===== src/rtl/pwm_rgb_bank.sv =====
// pwm_rgb_bank: prescaled, double-buffered CHANNELS x COLORS PWM bank; define PWM_PHASE_STAGGER_EN to phase-shift channels
module pwm_rgb_bank #(
  parameter int CHANNELS = 8,
  parameter int COLORS = 3,
  parameter int RES = 8,
  parameter int PRESCALE = 25,
  parameter int OUT_ACTIVE_LOW = 1
) (
  input  logic clk,
  input  logic reset,
  input  logic en,
  input  logic [CHANNELS*COLORS*RES-1:0] duty_in,
  input  logic load,
  output logic load_pending,
  output logic period_start,
  output logic [CHANNELS*COLORS-1:0] rgb
);
  localparam int N = CHANNELS * COLORS;
  localparam int PW = PRESCALE > 1 ? $clog2(PRESCALE) : 1;
  localparam logic [N-1:0] IDLE = OUT_ACTIVE_LOW != 0 ? '1 : '0;
  logic [PW-1:0] pre;
  logic [RES-1:0] cnt;
  logic [N*RES-1:0] staging, active;
  logic [N-1:0] on;
  logic tick, wrap, apply;
  assign tick = en && pre == PW'(PRESCALE - 1);
  assign wrap = tick && cnt == '1;
  // while disabled the bank is effectively at a period boundary, so staged data applies at once
  assign apply = wrap || !en;
  for (genvar k = 0; k < N; k++) begin : g_cmp
    logic [RES-1:0] ph;
`ifdef PWM_PHASE_STAGGER_EN
    assign ph = cnt + RES'((k / COLORS) * ((1 << RES) / CHANNELS));
`else
    assign ph = cnt;
`endif
    assign on[k] = ph < active[k*RES +: RES];
  end
  always_ff @(posedge clk) begin
    if (reset) begin
      pre <= '0;
      cnt <= '0;
      staging <= '0;
      active <= '0;
      load_pending <= 1'b0;
      period_start <= 1'b0;
      rgb <= IDLE;
    end else begin
      pre <= (!en || tick) ? '0 : pre + PW'(1);
      cnt <= !en ? '0 : cnt + RES'(tick);
      period_start <= wrap;
      if (load) staging <= duty_in;
      if (apply && load) active <= duty_in;
      else if (apply && load_pending) active <= staging;
      load_pending <= !apply && (load_pending || load);
      rgb <= en ? on ^ IDLE : IDLE;
    end
  end
endmodule

===== config.mk =====
export PLATFORM = asap7
export DESIGN_NAME = pwm_rgb_bank
export DESIGN_NICKNAME = d
export VERILOG_FILES = /design/src/rtl/pwm_rgb_bank.sv
export SDC_FILE = /design/constraint.sdc
export NUM_CORES = 1
export LEC_CHECK = 0
export ABC_AREA = 1
export BUFFER_PORTS_ARGS = -buffer_cell BUFx4_ASAP7_75t_R
export CAP_MARGIN = 20
export CORE_AREA = 1 1 25.3 31.6
export CORNER = BC
export CTS_CLUSTER_DIAMETER = 15
export DETAILED_ROUTE_END_ITERATION = 8
export DIE_AREA = 0 0 26.3 32.6
export PLACE_DENSITY = 0.74
export SYNTH_ARGS = -nofsm -noshare
export SYNTH_HDL_FRONTEND = slang
export SYNTH_SLANG_ARGS = --single-unit

===== constraint.sdc =====
# times in ps, capacitances in fF
create_clock -name clk -period 185 [get_ports clk]
set_input_delay 18.5 -clock clk [delete_from_list [all_inputs] [get_ports clk]]
set_output_delay 18.5 -clock clk [all_outputs]
set_load 0.5 [all_outputs]

===== asap7_excerpts/config.mk =====
# Excerpt of asap7/config.mk
# A value set with ?= is a default, which the design's own settings replace.
export DONT_USE_CELLS          = *x1p*_ASAP7* *xp*_ASAP7*
export DONT_USE_CELLS          += SDF* ICG*
export MIN_ROUTING_LAYER       ?= M2
export MIN_CLK_ROUTING_LAYER   ?= M4
export MAX_ROUTING_LAYER       ?= M7

===== asap7_excerpts/tech.lef =====
# Excerpt of asap7/lef/asap7_tech_1x_201209.lef
LAYER M2
  TYPE ROUTING ;
  DIRECTION HORIZONTAL ;
  WIDTH 0.018 ;
  PITCH 0.045 0.036 ;
END M2
LAYER M3
  TYPE ROUTING ;
  DIRECTION VERTICAL ;
  PITCH 0.036 ;
  WIDTH 0.018 ;
END M3
LAYER M4
  TYPE ROUTING ;
  DIRECTION HORIZONTAL ;
  PITCH 0.048 ;
  WIDTH 0.024 ;
END M4
LAYER M5
  TYPE ROUTING ;
  DIRECTION VERTICAL ;
  PITCH 0.048 ;
  WIDTH 0.024 ;
END M5
LAYER M6
  TYPE ROUTING ;
  DIRECTION HORIZONTAL ;
  PITCH 0.064 ;
  WIDTH 0.032 ;
END M6
LAYER M7
  TYPE ROUTING ;
  DIRECTION VERTICAL ;
  PITCH 0.064 ;
  WIDTH 0.032 ;
  TYPE ROUTING ;
  DIRECTION VERTICAL ;
END M7
# Excerpt of asap7/lef/asap7sc7p5t_28_R_1x_220121a.lef
SITE asap7sc7p5t
  CLASS CORE ;
  SIZE 0.054 BY 0.270 ;
END asap7sc7p5t

===== asap7_excerpts/setRC.tcl =====
# Excerpt of asap7/setRC.tcl
# Resistance in kohm and capacitance in fF, per um of wire. Final timing uses extracted values instead.
set_layer_rc -layer M2 -resistance 4.62311E-02 -capacitance 1.84542E-01
set_layer_rc -layer M3 -resistance 3.63251E-02 -capacitance 1.53955E-01
set_layer_rc -layer M4 -resistance 2.03083E-02 -capacitance 1.89434E-01
set_layer_rc -layer M5 -resistance 1.93005E-02 -capacitance 1.71593E-01
set_layer_rc -layer M6 -resistance 1.18619E-02 -capacitance 1.76146E-01
set_layer_rc -layer M7 -resistance 1.25311E-02 -capacitance 1.47030E-01
set_wire_rc -signal -resistance 3.23151E-02 -capacitance 1.73323E-01
set_wire_rc -clock -resistance 5.13971E-02 -capacitance 1.44549E-01

===== asap7_excerpts/cells.lib =====
/* An excerpt, not the whole library; the values are those that the flow read. Cells: for some kinds
   of gate, the type with the most instances after synthesis (run 1). It also covers part of the
   worst setup path after synthesis (run 1). Delay tables are given for some arcs of that path, cut
   to the rows and columns near its slews and loads. Of an arc's conditions, only those that set its
   delay on the path are kept. Further tables are examples, with their first few index points only.
   Units and nominal conditions, the same in each file, are given once. Other cells, attributes and
   tables are omitted. */
/* asap7/lib/NLDM/asap7sc7p5t_AO_RVT_FF_nldm_211120.lib.gz */
library (asap7sc7p5t_AO_RVT_FF_nldm_211120) {
  delay_model : table_lookup;
  capacitive_load_unit (1,ff);
  leakage_power_unit : "1pW";
  time_unit : "1ps";
  voltage_unit : "1V";
  input_threshold_pct_fall : 50;
  input_threshold_pct_rise : 50;
  nom_temperature : 0;
  nom_voltage : 0.77;
  output_threshold_pct_fall : 50;
  output_threshold_pct_rise : 50;
  slew_lower_threshold_pct_fall : 10;
  slew_lower_threshold_pct_rise : 10;
  slew_upper_threshold_pct_fall : 90;
  slew_upper_threshold_pct_rise : 90;
  operating_conditions (PVT_0P77V_0C) {
    process : 1;
    temperature : 0;
    voltage : 0.77;
  }
  lu_table_template (delay_template_7x7_x1) {
    variable_1 : input_net_transition;
    variable_2 : total_output_net_capacitance;
  }
  cell (AOI21x1_ASAP7_75t_R) {
    area : 0.11664;
    pin (Y) {
      direction : output;
      function : "(!A1 * !B) + (!A2 * !B)";
      max_capacitance : 23.04;
      timing () {
        related_pin : "B";
        timing_sense : negative_unate;
        timing_type : combinational;
        when : "(A1 * !A2)";
        cell_fall (delay_template_7x7_x1) {
          index_1 ("20, 40");
          index_2 ("0.36, 0.72, 1.44");
          values ( \
            "6.92996, 8.177, 10.2935", \
            "8.7669, 10.3678, 13.1575" \
          );
        }
      }
    }
    pin (A1) {
      direction : input;
      capacitance : 1.23979;
      rise_capacitance : 1.22328;
      fall_capacitance : 1.23979;
    }
    pin (A2) {
      direction : input;
      capacitance : 1.08977;
      rise_capacitance : 1.08884;
      fall_capacitance : 1.08977;
    }
    pin (B) {
      direction : input;
      capacitance : 1.24162;
      rise_capacitance : 1.24162;
      fall_capacitance : 1.23913;
    }
  }
}
/* asap7/lib/NLDM/asap7sc7p5t_INVBUF_RVT_FF_nldm_220122.lib.gz */
library (asap7sc7p5t_INVBUF_RVT_FF_nldm_211120) {
  cell (INVx1_ASAP7_75t_R) {
    area : 0.04374;
    leakage_power () {
      value : 32.6162;
    }
    pin (Y) {
      direction : output;
      function : "!A";
      max_capacitance : 46.08;
    }
    pin (A) {
      direction : input;
      capacitance : 0.683716;
      rise_capacitance : 0.683678;
      fall_capacitance : 0.683716;
    }
  }
}
/* asap7/lib/NLDM/asap7sc7p5t_OA_RVT_FF_nldm_211120.lib.gz */
library (asap7sc7p5t_OA_RVT_FF_nldm_211120) {
  cell (OAI21x1_ASAP7_75t_R) {
    area : 0.11664;
    leakage_power () {
      value : 91.5746;
    }
    pin (Y) {
      direction : output;
      function : "(!A1 * !A2) + (!B)";
      max_capacitance : 46.08;
    }
    pin (A1) {
      direction : input;
      capacitance : 1.23921;
      rise_capacitance : 1.23921;
      fall_capacitance : 1.22492;
    }
    pin (A2) {
      direction : input;
      capacitance : 1.07892;
      rise_capacitance : 1.07761;
      fall_capacitance : 1.07892;
    }
    pin (B) {
      direction : input;
      capacitance : 1.37889;
      rise_capacitance : 1.37827;
      fall_capacitance : 1.37889;
    }
  }
}
/* asap7/lib/NLDM/asap7sc7p5t_SIMPLE_RVT_FF_nldm_211120.lib.gz */
library (asap7sc7p5t_SIMPLE_RVT_FF_nldm_250407) {
  lu_table_template (delay_template_7x7) {
    variable_1 : input_net_transition;
    variable_2 : total_output_net_capacitance;
  }
  cell (NAND2x1_ASAP7_75t_R) {
    area : 0.08748;
    pin (Y) {
      direction : output;
      function : "(!A) + (!B)";
      max_capacitance : 46.08;
      timing () {
        related_pin : "B";
        timing_sense : negative_unate;
        timing_type : combinational;
        cell_rise (delay_template_7x7) {
          index_1 ("10, 20, 40");
          index_2 ("2.88, 5.76");
          values ( \
            "13.8902, 21.6295", \
            "17.2648, 25.0184", \
            "22.7989, 31.8865" \
          );
        }
      }
    }
    pin (A) {
      direction : input;
      capacitance : 1.07898;
      rise_capacitance : 1.07898;
      fall_capacitance : 1.04531;
    }
    pin (B) {
      direction : input;
      capacitance : 1.08055;
      rise_capacitance : 1.07894;
      fall_capacitance : 1.08055;
    }
  }
  cell (NOR2x1_ASAP7_75t_R) {
    area : 0.08748;
    pin (Y) {
      direction : output;
      function : "(!A * !B)";
      max_capacitance : 46.08;
      timing () {
        related_pin : "B";
        timing_sense : negative_unate;
        timing_type : combinational;
        cell_rise (delay_template_7x7) {
          index_1 ("10, 20");
          index_2 ("0.72, 1.44");
          values ( \
            "7.35075, 9.4301", \
            "9.11875, 11.9025" \
          );
        }
      }
    }
    pin (A) {
      direction : input;
      capacitance : 1.08944;
      rise_capacitance : 1.05275;
      fall_capacitance : 1.08944;
    }
    pin (B) {
      direction : input;
      capacitance : 1.10419;
      rise_capacitance : 1.10419;
      fall_capacitance : 1.10223;
    }
  }
}
/* asap7/lib/NLDM/asap7sc7p5t_SEQ_RVT_FF_nldm_220123.lib */
library (asap7sc7p5t_SEQ_RVT_FF_nldm_220123) {
  lu_table_template (delay_template_7x7) {
    variable_1 : input_net_transition;
    variable_2 : total_output_net_capacitance;
  }
  power_lut_template (passive_power_template_7x1) {
    variable_1 : input_transition_time;
  }
  cell (DFFHQNx1_ASAP7_75t_R) {
    area : 0.2916;
    leakage_power () {
      value : 150.698;
    }
    pin (QN) {
      direction : output;
      function : "IQN";
      max_capacitance : 46.08;
      timing () {
        related_pin : "CLK";
        timing_sense : non_unate;
        timing_type : rising_edge;
        cell_fall (delay_template_7x7) {
          index_1 ("5, 10, 20");
          index_2 ("0.72, 1.44, 2.88");
          values ( \
            "32.221, 35.789, 41.5655", \
            "33.746, 37.3171, 43.095", \
            "36.461, 40.0331, 45.8049" \
          );
        }
      }
    }
    pin (CLK) {
      direction : input;
      capacitance : 0.52201;
      rise_capacitance : 0.517449;
      fall_capacitance : 0.52201;
      internal_power () {
        when : "(!D * !QN)";
        fall_power (passive_power_template_7x1) {
          index_1 ("5, 10");
          values ( \
            "0.729938, 0.724046" \
          );
        }
      }
    }
    pin (D) {
      direction : input;
      capacitance : 0.62135;
      rise_capacitance : 0.62135;
      fall_capacitance : 0.619256;
    }
    ff (IQN,IQNN) {
      clocked_on : "CLK";
      next_state : "!D";
    }
  }
}

Cells and area after synthesis (run 1), for the excerpt's cell types
{"lib_cell": "INVx1", "n": 432, "area_um2": 18.896}
{"lib_cell": "DFFHQNx1", "n": 423, "area_um2": 123.347}
{"lib_cell": "OAI21x1", "n": 412, "area_um2": 48.056}
{"lib_cell": "NOR2x1", "n": 329, "area_um2": 28.781}
{"lib_cell": "AOI21x1", "n": 200, "area_um2": 23.328}
{"lib_cell": "NAND2x1", "n": 103, "area_um2": 9.010}
{"lib_cell": "other types (21)", "n": 923, "area_um2": 99.917}
{"lib_cell": "all cells", "n": 2822, "area_um2": 351.334}

Cell delays on the worst setup path before layout (run 1)
No wires, ideal clock.
{"block": "synth_launch", "path_kind": "reg2reg", "launch_clk_at_ps": 0.0}
{"lib_cell": "DFFHQNx1", "pins": "CLK to QN", "edge_in_out": "rise to fall", "in_slew_ps": 0.0, "output_load_fF": 2.35, "cell_delay_ps": 37.9}
{"lib_cell": "INVx1", "pins": "A to Y", "edge_in_out": "fall to rise", "in_slew_ps": 22.0, "output_load_fF": 2.35, "cell_delay_ps": 14.9}
{"lib_cell": "NOR2x1", "pins": "B to Y", "edge_in_out": "rise to fall", "in_slew_ps": 19.1, "output_load_fF": 2.10, "cell_delay_ps": 13.1}
{"lib_cell": "INVx1", "pins": "A to Y", "edge_in_out": "fall to rise", "in_slew_ps": 17.0, "output_load_fF": 1.05, "cell_delay_ps": 9.3}
{"lib_cell": "NOR2x1", "pins": "A to Y", "edge_in_out": "rise to fall", "in_slew_ps": 11.1, "output_load_fF": 3.42, "cell_delay_ps": 15.4}
{"lib_cell": "AOI21x1", "pins": "A1 to Y", "edge_in_out": "fall to rise", "in_slew_ps": 21.6, "output_load_fF": 4.33, "cell_delay_ps": 20.2}
{"lib_cell": "INVx1", "pins": "A to Y", "edge_in_out": "rise to fall", "in_slew_ps": 31.4, "output_load_fF": 1.08, "cell_delay_ps": 10.2}
{"lib_cell": "NAND2x1", "pins": "B to Y", "edge_in_out": "fall to rise", "in_slew_ps": 12.4, "output_load_fF": 3.24, "cell_delay_ps": 15.7}
{"lib_cell": "BUFx6f", "pins": "A to Y", "edge_in_out": "rise to rise", "in_slew_ps": 24.8, "output_load_fF": 11.01, "cell_delay_ps": 20.5}
{"lib_cell": "BUFx4f", "pins": "A to Y", "edge_in_out": "rise to rise", "in_slew_ps": 14.8, "output_load_fF": 12.42, "cell_delay_ps": 22.2}
{"lib_cell": "AOI21x1", "pins": "B to Y", "edge_in_out": "rise to fall", "in_slew_ps": 21.7, "output_load_fF": 1.10, "cell_delay_ps": 9.5}
{"lib_cell": "NOR2x1", "pins": "B to Y", "edge_in_out": "fall to rise", "in_slew_ps": 11.8, "output_load_fF": 0.62, "cell_delay_ps": 7.4}
{"block": "synth_path_end", "arrival_time_ps": 196.2, "t_required_ps": 169.7, "setup_slack_ps": -26.6}

==> results of run 1 <==
-- cell type report --
class	instances	area [µm²]
fill	3587	303.1
multi-input combinational	1756	192.0
sequential	423	123.4
timing repair buffer	883	84.70
inverter	433	19.13
clock buffer	37	10.15
tap	226	6.590
clock inverter	5	0.7290
-- synth_stat cells (all sizes together) --
cell type,n
XOR2,44
OAI21,412
AOI21,200
MAJ,90
OR2,191
NAND2,103
XNOR2,66
AND4,1
INV,433
OR3,1
AOI22,3
OA211,192
BUF,210
OR4,2
NAND3,24
OA21,7
AO21,6
AND3,28
AND2,49
DFFHQN,423
NOR2,329
NOR3,5
AO22,3
-- kinds of logic after synthesis --
kind of cell               count (synthesis)  synth area share (%)
buffers and inverters                    643                 10.36
and+or+nand+nor                          733                 18.87
adders and majority gates                 90                 3.361
xor gates and xnor gates                 110                 5.021
AOI/OAI and AO/OA                        823                 27.28
DFF                                      423                 35.11
-- per-layer routing --
layer	wire (µm)	GRT usage, %	part of all wire (%)	vias to the layer above
M7	0	0	0	-
M6	0	0	0	0
M5	164	1.648	2.0	0
M4	592	1.443	7.4	152
M3	4259	24.89	53	1198
M2	2999	25.11	37	14200
M1	-	-	-	10410
-- power breakdown --
part	switching [mW]	internal, mW	leakage, nW
registers	0.191	3.72	67.7
logic	1.02	1.12	208
clock network	1.28	1.58	10.5
-- critical path, stage by stage (launching register included) --
cell	delay, ps
DFFHQNx2	47
NOR2x2	12
NAND2x1	11
NOR2x1	14
AOI21x1	16
INVx2	9
NAND2x2	15
BUFx12f	18
BUFx12f	15
BUFx12f	17
AOI21x1	11
NOR2x1	8
-- registers in the layout, indices dropped and copies added, names as in the netlist --
register and cells:
pre 5, rgb 24, cnt 8, period_start 1, active 192, staging 192
load_pending 1
-- path summary, 6_finish.rpt --
path	to	cells after the start	from
max	active[185]	11	cnt[2]
min	active[113]	6	duty_in[113]
max reg2reg	active[185]	11	cnt[2]
min reg2reg	active[91]	3	staging[91]
-- what timing repair did --
action	CTS	global route
hold endpoints to repair	418	1
hold buffers	461	1
gates resized for setup	48	43
setup buffers	2	12
endpoints found under the setup margin	219	221
gates cloned	2	5
pin swaps	2	20
==> results.cfg, run 1 <==
[status]
status = finished with violations
violations = setup timing

[yosys]
synth-warning-count = 1
ys_seq_elements = 423
yosys.area.top_type = DFFHQNx1
yosys-top-cells-area = DFFHQNx1 35%, OAI21x1 14%, NOR2x1 8.2%
postSynthAreaPerCell_um2 = 0.1245
syn_inst = 2822
netlist.area_leader.share_pct = 35.11
ys_seq_area_share_pct = 35.11
ys_types = 27
syn-cell-area_um2 = 351.3
synthesis.nets = 3018

[floorplan]
dieArea_um2 = 857.4
core_area_um2 = 739.7
start_util_pct = 47.49
die_h_um = 32.60
ioPinCount = 222
fp-row-count = 113
die_w_um = 26.30

[critical_path]
r2r_setup_slack_ps = -30
cp.arrival_ps = 279
worst_ep_required_time_ps = 248
crit_type = reg2reg
end_kind = flop
cp_max_fo = 14
worst_setup_path_start_kind = flop

[cells_and_area]
final_util_pct = 59.03
fin_nets = 3716
n_antenna_cell = 0
stdcell_count = 3763
layout_commonest_cell = BUFx2
drive_gt1_share_pct = 44.76
area_growth_pct = 24.29
mostFrequentLayoutCells = 466 x BUFx2, 425 x INVx1, 419 x DFFHQNx1, 412 x OAI21x1, 325 x NOR2x1
fin_area_um2 = 436.7

[timing]
setup_tns_ps = -4542
postLayoutSetupSlackWorst_ps = -30.39
slew_headroom_pct = 62.13
holdWs_ps = 2.294
grt_setup_unrepaired = yes
skew_ps = 9.249
setup_viol = 219
max_slew.worst_pin.slew_ps = 121.2
min_period_ps = 215.4
fmax_ghz = 4.643
hold_viol = 0
slew_viol_final = 0
period_share_pct = 116.4

[run]
cap_violations = 0

[clocking]
cts_root_buf = BUFx8
cts-htree-levels = 1
clock_sinks = 423
clockBufferDepth = 3
cts_tree = done
worstSkewPairLatency_ps = 74
clk_pin_slew_ps = 18
numCtsBuffers = 23

[placed_design]
hpwlAfterDp_mm = 5.595
dpl_worst_slack_ps = -23.87
placed_area_um2 = 384.7
gp_congestion = 0.5552
dp.cells = 3239
io_buffers = 221

[power]
leakage_nw = 286.1
power_mw = 8.916
p_per_area_nw_per_um2 = 20420
vdd_ir_drop_max_mv = 9.130

[global_route]
grt_pass1_wl_mm = 12.57
track_usage_pct = 11.06
first_global_vias = 25200
grt_max_degree = 54
grt_overflow_total = 0

[detailed_routing]
drc = 0
routed_wl_mm = 8.015
drt-initial-drc-count = 483
avgRoutedWirePerCell_um = 2.130
ant_nets = 0
vias = 25960
viasPerCell = 6.898
drt_pre_antenna_iters = 3

[worst_hold_path]
hold_path_class = in2reg
Note: power is estimated with default switching activity, not from simulation.
==> inputs of run 2 (changes only) <==
--- a/config.mk
+++ b/config.mk
@@ -10,10 +10,12 @@
 export CAP_MARGIN = 20
 export CORE_AREA = 1 1 25.3 31.6
 export CORNER = BC
+export CTS_BUF_LIST = BUFx4_ASAP7_75t_R
 export CTS_CLUSTER_DIAMETER = 15
 export DETAILED_ROUTE_END_ITERATION = 8
 export DIE_AREA = 0 0 26.3 32.6
 export PLACE_DENSITY = 0.74
+export SETUP_SLACK_MARGIN = 20.0
 export SYNTH_ARGS = -nofsm -noshare
 export SYNTH_HDL_FRONTEND = slang
 export SYNTH_SLANG_ARGS = --single-unit
==> results.cfg, run 2 (synthesis gave the netlist of run 1 again) <==
[floorplan]
core_area_um2 = 739.7
fp-row-count = 113
start_util_pct = 47.49
ioPinCount = 222
die_w_um = 26.30
dieArea_um2 = 857.4
die_h_um = 32.60

[clocking]
cts_tree = done
cts-htree-levels = 3
numCtsBuffers = 74
clockBufferDepth = 3
cts_root_buf = BUFx4
clock_sinks = 423
worstSkewPairLatency_ps = 77
clk_pin_slew_ps = 13

[timing]
max_slew.worst_pin.slew_ps = 226.3
fmax_ghz = 4.864
slew_viol_final = 0
hold_viol = 0
slew_headroom_pct = 29.29
period_share_pct = 111.1
min_period_ps = 205.6
postLayoutSetupSlackWorst_ps = -20.61
grt_setup_unrepaired = yes
skew_ps = 4.911
setup_viol = 210

[critical_path]
worst_setup_path_start_kind = flop
crit_type = reg2reg
cp.arrival_ps = 273
cp_max_fo = 17
end_kind = flop
worst_ep_required_time_ps = 252

[placed_design]
io_buffers = 221
dp.cells = 3256
dpl_worst_slack_ps = -18.66
hpwlAfterDp_mm = 5.583
placed_area_um2 = 386.9
gp_congestion = 0.5692

[detailed_routing]
dr.max_layer_used = M5
vias = 26880
m2_length_mm = 3.084
drt-initial-drc-count = 482
ant_nets = 0
viasPerCell = 6.735
drt_pre_antenna_iters = 4
avgRoutedWirePerCell_um = 2.062
routed_wl_mm = 8.230
wl_m3_mm = 4.254
drc = 0
wl_m4_um = 687

[global_route]
grt_max_degree = 88
first_global_vias = 26420
grt_pass1_wl_mm = 13.17
track_usage_pct = 11.64
grt_overflow_total = 0

[cells_and_area]
multi_input_area_um2 = 192.4
area_growth_pct = 28.07
fin_area_um2 = 450.0
n_fill_cell = 3626
n_antenna_cell = 0
fin_nets = 3918
largestRegisters = active: 192 flops, staging: 192 flops, rgb: 24 flops
mostFrequentLayoutCells = 583 x BUFx2, 424 x INVx1, 420 x DFFHQNx1, 412 x OAI21x1, 333 x BUFx4
seqCellArea_um2 = 123.4
layout_commonest_cell = BUFx2
drive_gt1_share_pct = 48.29
stdcell_count = 3991

[power]
vdd_ir_drop_max_mv = 6.182
power_mw = 8.766
p_per_area_nw_per_um2 = 19480
leakage_nw = 300.3

[worst_hold_path]
hold_path_class = in2reg

[status]
violations = setup timing
status = finished with violations

[run]
cap_violations = 0
-- run 2: changes by cell type in the layout (fill, tap and decap cells not counted), moves of 2 or more --
cell     before  now
BUFx12        4    0
BUFx12f      36   26
BUFx16f      20    1
BUFx2       466  583
BUFx3        80   97
BUFx4       221  333
BUFx6f       73   87
BUFx8         3    0
INVx2         3   13
INVx3         7    4
INVx4         0    2
NAND2x1     100   93
NAND2x2       3   10
-- run 2: worst paths after layout --
kind          startpoint           to  slack (ps)  depth (start not counted)
max               pre[2]  active[136]         -21                         11
min          duty_in[31]   active[31]           6                          6
max reg2reg       pre[2]  active[136]         -21                         11
min reg2reg  staging[82]   active[82]          47                          3
-- run 2: metrics by stage --
step                      TNS (ps)  util, %  hold WS (ps)
after detailed placement     -3072    52.30         37.13
after CTS                    -2199    60.59        0.1593
after global placement       -2971    52.30         36.66
after global routing         -4189    60.83        0.1850
final                        -2771    60.83         6.133
after floorplan              -3958        -         14.86
-- run 2: what timing repair did --
item	in CTS	in global routing
endpoints found under the hold margin	398	7
hold buffers	576	7
setup buffers	20	3
endpoints found under the setup margin	240	249
gates cloned	9	1
pin swaps	15	4
gates resized for setup	101	16
-- run 2: layer usage --
layer  global-route usage (%)  vias up
M1                          -    10840
M2                      26.15    14480
M4                      2.247      221
M5                      2.328        0
M6                          0        0
M7                          0        -
M3                      25.41     1341
-- run 2: power breakdown --
| part | internal (mW) | switching [mW] | total (mW) |
|---|---|---|---|
| sequential | 3.73 | 0.194 | 3.92 |
| combinational | 1.14 | 1.03 | 2.17 |
| clock | 1.40 | 1.27 | 2.67 |
-- run 2: final cells by class --
class / count / share of cell area [%]
clock buffer: 109 / 2.472
clock inverter: 10 / 0.1296
inverter: 433 / 4.264
multi-input combinational: 1756 / 42.76
sequential: 423 / 27.42
tap: 226 / 1.465
timing repair buffer: 1034 / 21.49
-- run 2: critical path, cell delays in order, from the launching register on --
cell	delay, ps
DFFHQNx1	43
INVx2	8
NOR2x1	10
INVx1	8
NOR2x1	11
AOI21x1	10
BUFx3	19
BUFx10	21
BUFx12f	21
OAI21x1	12
AOI21x1	10
NOR2x1	8
==> inputs of run 3 (changes only) <==
--- a/config.mk
+++ b/config.mk
@@ -14,7 +14,7 @@
 export CTS_CLUSTER_DIAMETER = 15
 export DETAILED_ROUTE_END_ITERATION = 8
 export DIE_AREA = 0 0 26.3 32.6
-export PLACE_DENSITY = 0.74
+export PLACE_DENSITY = 0.67
 export SETUP_SLACK_MARGIN = 20.0
 export SYNTH_ARGS = -nofsm -noshare
 export SYNTH_HDL_FRONTEND = slang
==> results.cfg, run 3 (synthesis gave the netlist of run 1 again) <==
[status]
status = finished with violations
violations = setup timing

[power]
p_per_area_nw_per_um2 = 19460
leakage_nw = 305.3
vdd_ir_drop_max_mv = 5.420

[placed_design]
gp_congestion = 0.5630
hpwlAfterDp_mm = 5.400
dpl_worst_slack_ps = -26.16
placed_area_um2 = 383.3
io_buffers = 221
dp.cells = 3229

[critical_path]
cp.arrival_ps = 276
regToRegStartpoint = pre[2]
worst_setup_path_start_kind = flop
crit_type = reg2reg
end_kind = flop
setup.worst_path.start = pre[2]
worst_ep_required_time_ps = 252
cp_max_fo = 24

[detailed_routing]
drt-initial-drc-count = 423
drc = 0
routed_wl_mm = 8.495
viasPerCell = 6.779
ant_nets = 0
drt_pre_antenna_iters = 4
vias = 27140
avgRoutedWirePerCell_um = 2.122

[timing]
slew_viol_final = 0
min_period_ps = 208.9
hold_viol = 0
slew_headroom_pct = 49.91
skew_ps = 5.019
grt_setup_unrepaired = yes
postLayoutSetupSlackWorst_ps = -23.87
fmax_ghz = 4.788
setup_viol = 216
period_share_pct = 112.9
max_slew.worst_pin.slew_ps = 160.3

[global_route]
track_usage_pct = 11.85
grt_overflow_total = 0
grt_pass1_wl_mm = 13.31
grt_max_degree = 95
first_global_vias = 26530

[clocking]
cts-htree-levels = 3
cts_tree = done
numCtsBuffers = 75
cts_root_buf = BUFx4
clock_sinks = 423
worstSkewPairLatency_ps = 78
clk_pin_slew_ps = 14
clockBufferDepth = 3

[cells_and_area]
layout_commonest_cell = BUFx2
seqCellArea_um2 = 123.4
n_antenna_cell = 0
final_util_pct = 61.41
drive_gt1_share_pct = 48.90
stdcell_count = 4003
largestRegisters = active: 192 flops, staging: 192 flops, rgb: 24 flops
mostFrequentLayoutCells = 599 x BUFx2, 422 x INVx1, 420 x DFFHQNx1, 412 x OAI21x1, 322 x NOR2x1
fin_nets = 3927
n_fill_cell = 3874
area_growth_pct = 29.31
multi_input_area_um2 = 193.3
fin_area_um2 = 454.3

[floorplan]
die_h_um = 32.60
core_area_um2 = 739.7
die_w_um = 26.30
ioPinCount = 222
fp-row-count = 113
start_util_pct = 47.49
dieArea_um2 = 857.4

[worst_hold_path]
hold_start = en
hold_path_class = in2reg

[run]
cap_violations = 0
[run 3: changes by cell type in the layout (fill, tap and decap cells not counted), sizes merged]
| cell | before | now |
|---|---|---|
| INV | 443 | 450 |
| BUF | 1143 | 1148 |
[run 3: layer usage]
| metal | vias up | global-route usage, % | wire length, µm | share of wire (%) |
|---|---|---|---|---|
| M3 | 1354 | 26.04 | 4442 | 52 |
| M4 | 214 | 2.497 | 714 | 8.4 |
| M7 | - | 0 | 0 | 0 |
| M2 | 14710 | 26.39 | 3150 | 37 |
| M1 | 10860 | - | - | - |
| M5 | 2 | 2.203 | 186 | 2.2 |
| M6 | 0 | 0 | 0 | 0 |
[run 3: per-stage QoR]
step | hold WS [ps] | setup TNS, ps | power [mW]
2_1_floorplan | 14.86 | -3958 | 5.496
3_3_place_gp | 36.37 | -4229 | 5.845
3_5_place_dp | 36.35 | -4093 | 5.864
4_1_cts | 0.6695 | -3006 | 8.785
5_1_grt | 0.04828 | -5311 | 9.085
6_report | 6.826 | -3524 | 8.839
[run 3: final cells by class]
| type | count | area share, % |
|---|---|---|
| sequential | 423 | 27.16 |
| tap | 226 | 1.451 |
| timing repair buffer | 1042 | 21.97 |
| clock inverter | 17 | 0.2279 |
| clock buffer | 106 | 2.381 |
| inverter | 433 | 4.252 |
| multi-input combinational | 1756 | 42.56 |
[run 3: worst max-delay path, cell delays in order (launching register included)]
cell and delay [ps]:
DFFHQNx1 42, INVx2 9, NOR2x1 10, INVx1 8
NOR2x1 11, AOI21x1 13, BUFx3 17, BUFx6f 15
BUFx6f 19, OAI21x1 17, AOI21x1 11, NOR2x1 8
[run 3: where the power goes]
group / internal (mW) / switching, mW
sequential: 3.73 / 0.195
combinational: 1.17 / 1.04
clock: 1.38 / 1.32
[run 3: repair_timing]
action	4_1_cts	5_1_grt
cloned	9	12
setup endpoints to repair	238	251
gates resized for setup	129	104
setup buffers	13	19
pin swaps	25	35
hold endpoints to repair	416	14
hold buffers	584	14
[run 3: worst paths after layout]
check / to / cells after the start / slack (ps)
worst max register to register: active[135] / 11 / -24
worst min-delay path: cnt[1] / 7 / 7
worst min register to register: active[93] / 3 / 46
worst max-delay path: active[135] / 11 / -24
